**config.mk**
```make
export PLATFORM = asap7
export DESIGN_NAME = uart_rx
export DESIGN_NICKNAME = d
export VERILOG_FILES = /design/src/rtl/uart_pkg.sv /design/src/rtl/uart_rx_sync.sv /design/src/rtl/uart_rx.sv
export SDC_FILE = /design/constraint.sdc
export NUM_CORES = 1
export LEC_CHECK = 0
export ABC_CLOCK_PERIOD_IN_PS = 220
export BUFFER_PORTS_ARGS = -buffer_cell BUFx2_ASAP7_75t_R
export CAP_MARGIN = 20
export CORE_MARGIN = 1.2
export CORE_UTILIZATION = 40
export CORNER = BC
export CTS_BUF_LIST = BUFx4_ASAP7_75t_R BUFx8_ASAP7_75t_R BUFx16f_ASAP7_75t_R
export CTS_CLUSTER_DIAMETER = 25
export DETAILED_ROUTE_END_ITERATION = 10
export GPL_TIMING_DRIVEN = 0
export HOLD_SLACK_MARGIN = 8.0
export PLACE_DENSITY = 0.68
export SYNTH_ARGS = -nofsm -noshare
export SYNTH_HDL_FRONTEND = slang
export SYNTH_SLANG_ARGS = --single-unit
export TNS_END_PERCENT = 30
```
**constraint.sdc**
```tcl
# times in ps, capacitances in fF
create_clock -name clk -period 220 [get_ports clk]
set_input_delay 11 -clock clk [delete_from_list [all_inputs] [get_ports clk]]
set_output_delay 11 -clock clk [all_outputs]
set_load 1 [all_outputs]
```
**src/rtl/uart_pkg.sv**
```systemverilog
// ============================================================================
// Module      : uart_pkg
// Description : Shared UART types and the baud-divisor helper used by the
//               receiver and the transmitter.
// Revision    : 1.0 - initial release
// ============================================================================
`default_nettype none

package uart_pkg;

    typedef enum logic [1:0] {
        RX_IDLE  = 2'd0,
        RX_START = 2'd1,
        RX_DATA  = 2'd2,
        RX_STOP  = 2'd3
    } rx_state_e;

    // Rounded to nearest so that tx and rx agree on the bit period.
    function automatic int cycles_per_bit(input int clock_freq, input int baud_rate);
        return (clock_freq + baud_rate / 2) / baud_rate;
    endfunction

endpackage

`default_nettype wire

```
**src/rtl/uart_rx_sync.sv**
```systemverilog
// ============================================================================
// Module      : uart_rx_sync
// Description : Two-flop synchroniser for the rx pin plus falling-edge detect.
//               All flops reset to the idle line level (1).
// Revision    : 1.0 - initial release
// ============================================================================
`default_nettype none

module uart_rx_sync (
    input  logic clk,
    input  logic rst_n,
    input  logic rx,
    output logic rx_s,
    output logic rx_fall
);

    logic meta_q, meta_d;
    logic sync_q, sync_d;
    logic prev_q, prev_d;

    always_comb begin
        meta_d = rx;
        sync_d = meta_q;
        prev_d = sync_q;
    end

    always_ff @(posedge clk or negedge rst_n) begin
        if (!rst_n) begin
            meta_q <= 1'b1;
            sync_q <= 1'b1;
            prev_q <= 1'b1;
        end else begin
            meta_q <= meta_d;
            sync_q <= sync_d;
            prev_q <= prev_d;
        end
    end

    assign rx_s    = sync_q;
    assign rx_fall = prev_q & ~sync_q;

endmodule

`default_nettype wire

```
**src/rtl/uart_rx.sv**
```systemverilog
// ============================================================================
// Module      : uart_rx
// Description : UART receiver, LSB first, configurable data/stop bits, with a
//               single-entry valid/ready holding register and framing/overrun
//               pulses. Optional 2-of-3 sample voting: UART_RX_GLITCH_FILTER_EN.
// Revision    : 1.0 - initial release
// ============================================================================
`default_nettype none

module uart_rx
    import uart_pkg::*;
#(
    parameter int DATA_WIDTH = 8,
    parameter int BAUD_RATE  = 9600,
    parameter int CLOCK_FREQ = 50_000_000,
    parameter int STOP_BITS  = 1
) (
    input  logic                  clk,
    input  logic                  rst_n,
    input  logic                  rx,
    output logic [DATA_WIDTH-1:0] data_out,
    output logic                  valid,
    input  logic                  ready,
    output logic                  framing_error,
    output logic                  overrun
);

    localparam int CYCLES_PER_BIT = cycles_per_bit(CLOCK_FREQ, BAUD_RATE);
    localparam int HALF_BIT       = CYCLES_PER_BIT / 2;
    localparam int CNT_W          = 1 + $clog2(CYCLES_PER_BIT);

    // The counter holds cycles elapsed since the last sample point; with voting
    // the decision lands one cycle after the nominal point, so restart at 2.
`ifdef UART_RX_GLITCH_FILTER_EN
    localparam int DECIDE_OFS = 1;
    localparam int RESTART    = 2;
`else
    localparam int DECIDE_OFS = 0;
    localparam int RESTART    = 1;
`endif

    localparam logic [CNT_W-1:0] C_HALF    = CNT_W'(HALF_BIT + DECIDE_OFS);
    localparam logic [CNT_W-1:0] C_FULL    = CNT_W'(CYCLES_PER_BIT + DECIDE_OFS);
    localparam logic [CNT_W-1:0] C_RESTART = CNT_W'(RESTART);
    localparam logic [3:0]       C_LAST_DATA = 4'(DATA_WIDTH - 1);
    localparam logic [3:0]       C_LAST_STOP = 4'(STOP_BITS - 1);

    logic rx_s;
    logic rx_fall;

    uart_rx_sync u_sync (
        .clk    (clk),
        .rst_n  (rst_n),
        .rx     (rx),
        .rx_s   (rx_s),
        .rx_fall(rx_fall)
    );

    rx_state_e             state_q, state_d;
    logic [CNT_W-1:0]      cnt_q, cnt_d;
    logic [3:0]            bit_cnt_q, bit_cnt_d;
    logic [DATA_WIDTH-1:0] shift_q, shift_d;
    logic                  ferr_acc_q, ferr_acc_d;
    logic [DATA_WIDTH-1:0] data_out_q, data_out_d;
    logic                  valid_q, valid_d;
    logic                  framing_error_q, framing_error_d;
    logic                  overrun_q, overrun_d;

    logic [CNT_W-1:0]      target;
    logic                  at_decide;
    logic                  sample_bit;
    logic [DATA_WIDTH-1:0] shift_in;
    logic                  commit;

    assign target    = (state_q == RX_START) ? C_HALF : C_FULL;
    assign at_decide = (cnt_q == target);

`ifdef UART_RX_GLITCH_FILTER_EN
    logic [1:0] vote_q, vote_d;

    assign sample_bit = (vote_q[0] & vote_q[1]) | (vote_q[0] & rx_s) | (vote_q[1] & rx_s);

    always_comb begin
        vote_d = vote_q;
        if (cnt_q == target - CNT_W'(2)) vote_d[0] = rx_s;
        if (cnt_q == target - CNT_W'(1)) vote_d[1] = rx_s;
    end

    always_ff @(posedge clk or negedge rst_n) begin
        if (!rst_n) vote_q <= 2'b11;
        else        vote_q <= vote_d;
    end
`else
    assign sample_bit = rx_s;
`endif

    // New bits enter at the MSB so the first bit on the line ends up in bit 0.
    if (DATA_WIDTH > 1) begin : g_shift_wide
        assign shift_in = {sample_bit, shift_q[DATA_WIDTH-1:1]};
    end else begin : g_shift_one
        assign shift_in = sample_bit;
    end

    always_comb begin
        state_d         = state_q;
        cnt_d           = cnt_q;
        bit_cnt_d       = bit_cnt_q;
        shift_d         = shift_q;
        ferr_acc_d      = ferr_acc_q;
        data_out_d      = data_out_q;
        valid_d         = valid_q;
        framing_error_d = 1'b0;
        overrun_d       = 1'b0;
        commit          = 1'b0;

        if (valid_q && ready) valid_d = 1'b0;

        case (state_q)
            RX_IDLE: begin
                cnt_d     = '0;
                bit_cnt_d = '0;
                if (rx_fall) begin
                    state_d = RX_START;
                    cnt_d   = CNT_W'(1);
                end
            end
            RX_START: begin
                if (at_decide) begin
                    if (!sample_bit) begin
                        state_d   = RX_DATA;
                        cnt_d     = C_RESTART;
                        bit_cnt_d = '0;
                    end else begin
                        state_d = RX_IDLE;
                        cnt_d   = '0;
                    end
                end else begin
                    cnt_d = cnt_q + CNT_W'(1);
                end
            end
            RX_DATA: begin
                if (at_decide) begin
                    shift_d = shift_in;
                    cnt_d   = C_RESTART;
                    if (bit_cnt_q == C_LAST_DATA) begin
                        state_d    = RX_STOP;
                        bit_cnt_d  = '0;
                        ferr_acc_d = 1'b0;
                    end else begin
                        bit_cnt_d = bit_cnt_q + 4'd1;
                    end
                end else begin
                    cnt_d = cnt_q + CNT_W'(1);
                end
            end
            RX_STOP: begin
                if (at_decide) begin
                    cnt_d = C_RESTART;
                    if (bit_cnt_q == C_LAST_STOP) begin
                        // Leave mid-bit so the next start edge is not missed.
                        state_d   = RX_IDLE;
                        cnt_d     = '0;
                        bit_cnt_d = '0;
                        if (ferr_acc_q || !sample_bit) framing_error_d = 1'b1;
                        else                           commit          = 1'b1;
                    end else begin
                        bit_cnt_d  = bit_cnt_q + 4'd1;
                        ferr_acc_d = ferr_acc_q | ~sample_bit;
                    end
                end else begin
                    cnt_d = cnt_q + CNT_W'(1);
                end
            end
            default: begin
                state_d = RX_IDLE;
                cnt_d   = '0;
            end
        endcase

        // A word consumed in the same cycle frees the slot for the new one.
        if (commit) begin
            if (valid_q && !ready) begin
                overrun_d = 1'b1;
            end else begin
                data_out_d = shift_q;
                valid_d    = 1'b1;
            end
        end
    end

    always_ff @(posedge clk or negedge rst_n) begin
        if (!rst_n) begin
            state_q         <= RX_IDLE;
            cnt_q           <= '0;
            bit_cnt_q       <= '0;
            shift_q         <= '0;
            ferr_acc_q      <= 1'b0;
            data_out_q      <= '0;
            valid_q         <= 1'b0;
            framing_error_q <= 1'b0;
            overrun_q       <= 1'b0;
        end else begin
            state_q         <= state_d;
            cnt_q           <= cnt_d;
            bit_cnt_q       <= bit_cnt_d;
            shift_q         <= shift_d;
            ferr_acc_q      <= ferr_acc_d;
            data_out_q      <= data_out_d;
            valid_q         <= valid_d;
            framing_error_q <= framing_error_d;
            overrun_q       <= overrun_d;
        end
    end

    assign data_out      = data_out_q;
    assign valid         = valid_q;
    assign framing_error = framing_error_q;
    assign overrun       = overrun_q;

endmodule

`default_nettype wire

```
==> impl_metrics.toml, run 1 <==
[run_status]
outcome = "complete, no violations"

[clock_network]
cts-root-buf = "BUFx4"
clk_pin_slew_ps = 19
h-tree-depth = 2
cts_tree = "built"
clock-sinks = 43
numCtsBuffers = 5
clk_path_buf_depth = 2
insertion_delay_ps = 43

[route]
dr.pass1.iters = 2
via_per_inst = 5.97
postRouteAntennaNets = 0
drtIter0Drc = 36
totalWireLength_um = 536
drt_drc_violations_left = 0
via_count = 2204
wire_per_inst_um = 1.45

[synthesis]
synth_ff_type = "DFFASRHQNx1"
synthTopCellsByCount = "43 x DFFASRHQNx1, 30 x AND3x1, 27 x INVx1, 17 x AOI21x1, 13 x NAND2x1"
seq_area_frac_synth_pct = 50.9
syn_area_um2 = 32.0
netlist_instances = 210
async_flop_share_pct = 100
synth_most_common_cell = "DFFASRHQNx1"
yosysWarnings = 1
ys_ff_latch = 43
syn_area_per_cell_um2 = 0.153
yosysTopAreaCell = "DFFASRHQNx1"
netlist_top_cells_area = "DFFASRHQNx1 51%, AND3x1 8.2%, AOI21x1 6.2%"
yosys.cell_types.count = 32
synth_top_area_share_pct = 50.9

[layout]
fill_cells = 388
finish.net_count = 308
fin_cells = 369
regArea_um2 = 16.3
multiInputGateArea_um2 = 14.3
antenna_cells = 0
final_util_pct = 53.0
drive_above_1_share_pct = 29.2
area_growth_syn_to_layout_pct = 26.4

[sta]
rsz0062_at_grt = "yes"
max_freq_ghz = 4.62
finalCritPeriodShare_pct = 98.4
hold_viol_final = 0
setup_viol = 0
slew_viol_final = 0
holdWs_ps = 12.2
worstMarginPinSlew_ps = 132
max_slew_margin_pct = 58.7
fin_skew_ps = 2.82
fin_ws_ps = 3.57
period_minus_slack_ps = 216

[power_and_ir_drop]
p_leak_nw = 21.4
ir_drop_mv = 4.99
power_mw = 0.670
p_per_area_nw_per_um2 = 16500

[placement]
post-place-ws_ps = -27.2
portBuffers = 14
place.gp.congestion = 0.515
dp_hpwl_um = 355
dp_cells = 330

[setup_path]
critPathArrivalTime_ps = 247
startpoint = "cnt_q[0]$_DFF_PN0_"
critPathSlowestCell = "DFFASRHQNx1"
path_buf_inv = 0
crit_chain = "OR5x1, OR3x2, OR4x2, OR3x1, XOR2x2, AND2x4"
critPathMaxStageDelay_ps = 46
critPathLaunchType = "flip-flop"
crit_family = "simple AND/OR/NAND/NOR gates"
crit_type = "flip-flop to flip-flop"
r2r_start = "cnt_q[0]$_DFF_PN0_"
crit_required_ps = 250
critPathMaxFanout = 3
endpoint_kind = "flip-flop"

[die]
start_util_pct = 41.9
core-area_um2 = 76.5
die_h_um = 11.4
dieArea_um2 = 129
rows = 32
io_pins = 15
fp.dieW_um = 11.4

[min_path]
hold_class = "primary input to async pin"

[run]
max-cap-violations = 0

[global_route]
overflow = 0
track_usage_pct = 5.47
grt_pass1_vias = 2107
grt_pass1_wl_um = 922
grt_max_degree = 40
[layout by cell type, fill, tap and decap left out, types with 7 or more instances in the layout]
cell type    instances
NAND2x1             13
BUFx3               21
AOI21x1             17
TIEHIx1             43
BUFx2               29
DFFASRHQNx1         43
INVx1               27
AND3x1              29
NOR2x1               7
[per-layer routing]
metal  up-vias  GRT usage [%]  wire length [um]
M5           0           1.19                 6
M7           -              0                 0
M6           0              0                 0
M2        1230           12.0               209
M3          98           11.5               272
M1         867              -                 -
M4           9           1.88                47
[logic make-up (layout without fill, tap and decap cells)]
logic type / after synthesis / after routing / share of synthesized area [%]
simple gates: 91 / 91 / 27.6
flops: 43 / 43 / 50.9
compound gates: 38 / 38 / 14.6
buf+inv: 34 / 87 / 5.32
xor+xnor: 3 / 3 / 1.50
other cells: 1 / 43 / 0.136
[path summary, 6_finish.rpt]
| check | to | slack [ps] | cells past startpoint |
|---|---|---|---|
| setup / recovery | cnt_q[13]$_DFF_PN0_ | 4 | 6 |
| hold / removal | data_out[1]$_DFFE_PN0P_ | 12 | 3 |
| setup reg to reg | cnt_q[13]$_DFF_PN0_ | 4 | 6 |
| hold reg to reg | u_sync.rx_s$_DFF_PN1_ | 32 | 1 |
| max in group asynchronous | shift_q[2]$_DFFE_PN0P_ | 150 | 4 |
| min in group clk | valid$_DFF_PN0_ | 13 | 5 |
[sequential cells by signal, summed over array words and instances (netlist names)]
register,flops
bit_cnt_q,4
cnt_q,14
data_out,8
ferr_acc_q,1
framing_error,1
overrun,1
shift_q,8
state_q,2
u_sync.meta_q,1
u_sync.prev_q,1
u_sync.rx_s,1
valid,1
[where the power goes]
| group | internal, mW | total [mW] | switching [mW] |
|---|---|---|---|
| Sequential | 0.233 | 0.250 | 0.0171 |
| Clock | 0.0702 | 0.169 | 0.0993 |
| Combinational | 0.133 | 0.250 | 0.117 |
| Total | 0.437 | 0.670 | 0.233 |
[metrics by stage]
stage | TNS (ps) | instance area, um^2
final | 0 | 40.5
after global routing | -4.17 | 40.5
after CTS | -1.36 | 39.9
after detailed placement | -271 | 36.8
after global placement | -258 | 36.8
after floorplan | -19.4 | 33.9
[layout make-up]
type | instances | share of cell area, %
sequential | 43 | 40.2
multi-input combinational | 132 | 35.3
timing repair buffer | 45 | 8.85
tie | 43 | 4.64
tap | 64 | 4.61
inverter | 27 | 2.91
buffer | 7 | 1.62
clock buffer | 6 | 1.51
clock inverter | 2 | 0.360
[tightest hold or removal path, cell delays in order]
cell   delay, ps
BUFx2         10
BUFx2         11
BUFx2         50
[what timing repair did]
item                       4_1_cts  5_1_grt
gates resized for setup          3        2
hold buffers                     9        0
hold endpoints to repair        43        0
gates cloned                     0        1
setup buffers                   18        3
setup endpoints to repair       23       17
pin swaps                        4       17
Power figures use the tool's default switching activity.
==> run 2: changes to the inputs <==
Settings changed: ABC_AREA from default to 1, PLACE_DENSITY 0.68 to 0.67.
==> run 2 against run 1 <==
Effect of this change: clock power is 7% lower; critical path type unchanged; setup slack better by 4.2 ps; critical endpoint is now cnt_q[12]$_DFF_PN0_; largest power group is now combinational cells; clock skew is 0.093 ps higher; first-iteration DRC count is 31% higher; hold slack better by 0.39 ps; die area is 15% higher; highest routed layer unchanged.
==> impl_metrics.toml, run 2 <==
[route]
via_per_inst = 5.42
postRouteAntennaNets = 0
totalWireLength_um = 548
wire_per_inst_um = 1.31
dr_wl_m3_um = 275
dr_wl_m4_um = 27
drt_drc_violations_left = 0
drt-m2-wl_um = 234
via_count = 2269
dr.pass1.iters = 2
drtIter0Drc = 47

[layout]
regArea_um2 = 16.3
layout_commonest_cell = "INVx1"
area_growth_syn_to_layout_pct = 18.4
fin_cells = 419
mostFrequentLayoutCells = "51 x INVx1, 43 x DFFASRHQNx1, 43 x TIEHIx1"
largest_register_ff_count = 14
final_util_pct = 49.4
design_area_um2 = 45.1
regMostFlops = "cnt_q"
drive_above_1_share_pct = 23.8
finish.net_count = 353
fill_cells = 488
multiInputGateArea_um2 = 17.9
antenna_cells = 0

[placement]
place.gp.congestion = 0.553
place_area_um2 = 43.0
post-place-ws_ps = -6.36
portBuffers = 14
dp_hpwl_um = 414
dp_cells = 395

[power_and_ir_drop]
ir_drop_mv = 6.29
power_mw = 0.849
p_per_area_nw_per_um2 = 18800
p_leak_nw = 22.8

[clock_network]
cts_resized = 0
insertion_delay_ps = 43
clk_pin_slew_ps = 19
clk_path_buf_depth = 2
clock-sinks = 43
h-tree-depth = 2
cts_tree = "built"
numCtsBuffers = 5
cts-root-buf = "BUFx4"

[setup_path]
r2r_cells = 9
critPathMaxStageDelay_ps = 47
critPathLaunchType = "flip-flop"
cp_common_cell = "NOR2x1"
critPathMaxFanout = 5
path_depth = 9
endpoint_kind = "flip-flop"
crit_chain = "BUFx3, NOR2x1, AND2x2, AND3x1, NAND2x1, NOR2x1, INVx1, AO21x1, NOR2x1"
critPathSlowestCell = "DFFASRHQNx1"
critPathArrivalTime_ps = 241
crit_type = "flip-flop to flip-flop"
crit_required_ps = 249
crit_family = "simple AND/OR/NAND/NOR gates"
path_buf_inv = 2

[synthesis]
yosys.cell_types.count = 33
yosysWarnings = 1
synth_top_area_share_pct = 42.8
async_flop_share_pct = 100
synth_comb_area_leader = "simple AND/OR/NAND/NOR gates"
synthAdderAreaFrac_pct = 0
yosysTopAreaCell = "DFFASRHQNx1"
syn_area_um2 = 38.1
ys_ff_latch = 43
synthTopCellsByCount = "51 x INVx1, 43 x DFFASRHQNx1, 37 x NOR2x1, 35 x NAND2x1, 20 x OAI21x1"
synth_compound_area_share_pct = 12.3
netlist_instances = 269
netlist_top_cells_area = "DFFASRHQNx1 43%, NOR2x1 8.5%, NAND2x1 8.0%"
seq_area_frac_synth_pct = 42.8
syn_area_per_cell_um2 = 0.142
synth_xor_area_share_pct = 1.30
synth_most_common_cell = "INVx1"
synth_ff_type = "DFFASRHQNx1"
synthSimpleGateAreaFrac_pct = 33.4

[global_route]
track_usage_pct = 4.78
grt_pass1_vias = 2191
overflow = 0
grt_max_degree = 43
grt_pass1_wl_um = 958

[sta]
fin_skew_ps = 2.92
finalCritPeriodShare_pct = 96.5
slew_viol_final = 0
holdWs_ps = 12.6
max_freq_ghz = 4.71
fin_ws_ps = 7.72
worstMarginPinSlew_ps = 143
fin_tns_setup_ps = 0
max_slew_margin_pct = 55.4
hold_viol_final = 0
period_minus_slack_ps = 212
setup_viol = 0

[die]
io_pins = 15
fp.dieW_um = 12.2
dieArea_um2 = 148
rows = 35
start_util_pct = 41.7
core-area_um2 = 91.3
die_h_um = 12.2

[run]
max-cap-violations = 0

[run_status]
outcome = "complete, no violations"

[min_path]
hold_class = "primary input to flip-flop"
hold_path_depth = 5
run 2: cell types whose count changed after synthesis, sizes merged, moves of 7 or more:
cell and delta:
AO21 +12, AOI21 -13, AND4 -7, INV +29
NOR2 +32, NAND3 +12, NAND2 +24, AND3 -17
OAI21 +14
run 2: kinds of logic (layout without fill, tap and decap cells):
| family | count (synthesis) | count (layout) |
|---|---|---|
| other cells | 1 | 43 |
| compound gates | 44 | 44 |
| xor+xnor | 3 | 3 |
| simple gates | 115 | 115 |
| flops | 43 | 43 |
| buf+inv | 63 | 101 |
run 2: cell type report:
class / instances / area share (%)
multi-input cells: 162 / 39.7
flip-flops and latches: 43 / 36.1
inverters: 56 / 5.88
repair buffers: 31 / 5.46
well taps: 70 / 4.53
tie cells: 43 / 4.17
plain buffers: 7 / 2.62
clock buffers: 5 / 1.13
clock inverters: 2 / 0.356
run 2: path summary, 6_finish.rpt:
path | slack [ps] | from | to
max in group asynchronous | 146 | rst_n | u_sync.prev_q$_DFF_PN1_
setup / recovery | 8 | cnt_q[0]$_DFF_PN0_ | cnt_q[12]$_DFF_PN0_
hold / removal | 13 | rx | u_sync.meta_q$_DFF_PN1_
setup reg to reg | 8 | cnt_q[0]$_DFF_PN0_ | cnt_q[12]$_DFF_PN0_
min in group asynchronous | 18 | rst_n | cnt_q[5]$_DFF_PN0_
hold reg to reg | 31 | u_sync.meta_q$_DFF_PN1_ | u_sync.rx_s$_DFF_PN1_
run 2: worst reg2reg max path: stages, from the launching register on:
cell and delay, ps:
DFFASRHQNx1 47, BUFx3 19, NOR2x1 11, AND2x2 22
AND3x1 23, NAND2x1 18, NOR2x1 20, INVx1 12
AO21x1 19, NOR2x1 8
run 2: layer usage:
metal	up-vias	GRT usage, %	share of wire [%]
M1	930	-	-
M2	1261	10.9	43
M3	64	9.80	50
M4	14	1.44	4.9
M5	0	1.16	2.0
M6	0	0	0
M7	-	0	0
run 2: what timing repair did:
action,4_1_cts,5_1_grt
pin swaps,1,2
endpoints found under the hold margin,41,0
setup buffers,5,5
hold buffers,7,0
endpoints found under the setup margin,11,12
run 2: where the power goes:
part	switching (mW)	internal (mW)	leakage [nW]
clock network	0.0980	0.0601	0.495
logic	0.256	0.188	17.9
registers	0.0231	0.224	4.42
==> run 3: changes to the inputs <==
==> constraint.sdc (replaced) <==
# times in ps, capacitances in fF
create_clock -name clk -period 220 [get_ports clk]
set_input_delay 33 -clock clk [delete_from_list [all_inputs] [get_ports clk]]
set_output_delay 33 -clock clk [all_outputs]
set_load 1 [all_outputs]
==> run 3 against run 2 <==
Effect of this change: clock skew is essentially flat; combinational power is essentially flat; setup slack is essentially flat; final cell count shrank 1.2%; total power shrank 0.25%; final area shrank 0.81%; flip-flop and latch count is the same; critical endpoint unchanged.
==> impl_metrics.toml, run 3 (synthesis results as in run 2) <==
[run_status]
outcome = "complete, no violations"

[layout]
area_growth_syn_to_layout_pct = 17.5
mostFrequentLayoutCells = "51 x INVx1, 43 x DFFASRHQNx1, 43 x TIEHIx1"
fin_cells = 414
antenna_cells = 0
finish.net_count = 348
layout_commonest_cell = "INVx1"
multiInputGateArea_um2 = 17.9
largest_register_ff_count = 14
regMostFlops = "cnt_q"
final_util_pct = 49.0
fill_cells = 490
regArea_um2 = 16.3
drive_above_1_share_pct = 22.7

[sta]
max_slew_margin_pct = 54.8
hold_viol_final = 0
period_minus_slack_ps = 212
fin_skew_ps = 2.93
slew_viol_final = 0
setup_viol = 0
worstMarginPinSlew_ps = 145
max_freq_ghz = 4.71
finalCritPeriodShare_pct = 96.5
fin_tns_setup_ps = 0

[global_route]
overflow = 0
grt_max_degree = 44
grt_pass1_vias = 2172
grt_pass1_wl_um = 954
track_usage_pct = 4.76

[setup_path]
crit_required_ps = 249
critPathSlowestCell = "DFFASRHQNx1"
endpoint_kind = "flip-flop"
cp_common_cell = "NOR2x1"
startpoint = "cnt_q[0]$_DFF_PN0_"
critPathMaxStageDelay_ps = 47
r2r_cells = 9
timing.rr.end = "cnt_q[12]$_DFF_PN0_"
crit_type = "flip-flop to flip-flop"
critPathMaxFanout = 5
crit_family = "simple AND/OR/NAND/NOR gates"
path_buf_inv = 2
r2r_slack_ps = 8
crit_chain = "BUFx3, NOR2x1, AND2x2, AND3x1, NAND2x1, NOR2x1, INVx1, AO21x1, NOR2x1"
critPathLaunchType = "flip-flop"
r2r_start = "cnt_q[0]$_DFF_PN0_"
critPathArrivalTime_ps = 241

[route]
drt_drc_violations_left = 0
totalWireLength_um = 545
wire_per_inst_um = 1.32
via_per_inst = 5.43
via_count = 2246
drtIter0Drc = 45
dr.pass1.iters = 2
postRouteAntennaNets = 0

[clock_network]
h-tree-depth = 2
clk_path_buf_depth = 2
cts_tree = "built"
numCtsBuffers = 5
clk_pin_slew_ps = 19
insertion_delay_ps = 43
clock-sinks = 43
cts-root-buf = "BUFx4"

[placement]
dp_hpwl_um = 414
place.gp.congestion = 0.553
portBuffers = 14
dp_cells = 395

[power_and_ir_drop]
p_per_area_nw_per_um2 = 18900
p_leak_nw = 22.6
power_mw = 0.847
ir_drop_mv = 6.29

[min_path]
hold_path_depth = 3
min_from = "rx"
hold_class = "primary input to flip-flop"
min_to = "u_sync.meta_q$_DFF_PN1_"

[die]
core-area_um2 = 91.3
start_util_pct = 41.7
rows = 35
dieArea_um2 = 148
io_pins = 15
fp.dieW_um = 12.2
die_h_um = 12.2

[run]
max-cap-violations = 0
## run 3: cell types whose count changed in the layout (fill, tap and decap cells not counted), sizes merged
| cell | delta |
|---|---|
| BUF | -5 |
## run 3: report_power, final
part	switching, mW	internal (mW)	leakage (nW)	total, mW
Combinational	0.256	0.187	17.7	0.442
Clock	0.0978	0.0601	0.495	0.158
Sequential	0.0231	0.224	4.42	0.247
Total	0.377	0.471	22.6	0.847
## run 3: worst reg2reg max path, stage by stage (launching register included)
cell         delay [ps]
DFFASRHQNx1          47
BUFx3                19
NOR2x1               11
AND2x2               22
AND3x1               23
NAND2x1              18
NOR2x1               20
INVx1                12
AO21x1               19
NOR2x1                8
## run 3: what timing repair did
action                     in CTS  in global routing
setup buffers                   5                  5
hold endpoints to repair        1                  0
setup endpoints to repair      11                 12
pin swaps                       1                  2
hold buffers                    2                  0
resized for setup               0                  0
## run 3: area by class of cell
cell class,count,share of cell area [%]
sequential,43,36.4
multi-input combinational,162,40.0
timing repair buffer,26,4.69
buffer,7,2.64
tap,70,4.56
tie,43,4.20
clock buffer,5,1.14
clock inverter,2,0.359
inverter,56,5.93
## run 3: stage by stage
| step | setup WS [ps] | area, um^2 | hold WS (ps) |
|---|---|---|---|
| final | 7.69 | 44.7 | 11.0 |
| after global routing | -0.660 | 44.7 | 9.04 |
| after CTS | 5.50 | 44.2 | 10.5 |
| after detailed placement | -6.36 | 43.0 | 31.7 |
| after global placement | -4.47 | 43.0 | 31.0 |
| after floorplan | 8.52 | 39.9 | 7.21 |
## run 3: metal layers
metal / track usage, % / part of all wire [%] / routed length (um)
M7: 0 / 0 / 0
M6: 0 / 0 / 0
M5: 1.16 / 2.0 / 11
M4: 1.44 / 5.0 / 27
M3: 9.74 / 50 / 273
M2: 10.8 / 43 / 233
## run 3: worst max path at each step
stage	slack, ps	to	depth (start not counted)
2_1_floorplan	9	bit_cnt_q[2]$_DFFE_PN0P_	10
6_report	8	cnt_q[12]$_DFF_PN0_	9
3_3_place_gp	-4	bit_cnt_q[2]$_DFFE_PN0P_	10
5_1_grt	-0.7	bit_cnt_q[2]$_DFFE_PN0P_	11
4_1_cts	5	bit_cnt_q[2]$_DFFE_PN0P_	11
3_5_place_dp	-6	bit_cnt_q[2]$_DFFE_PN0P_	10
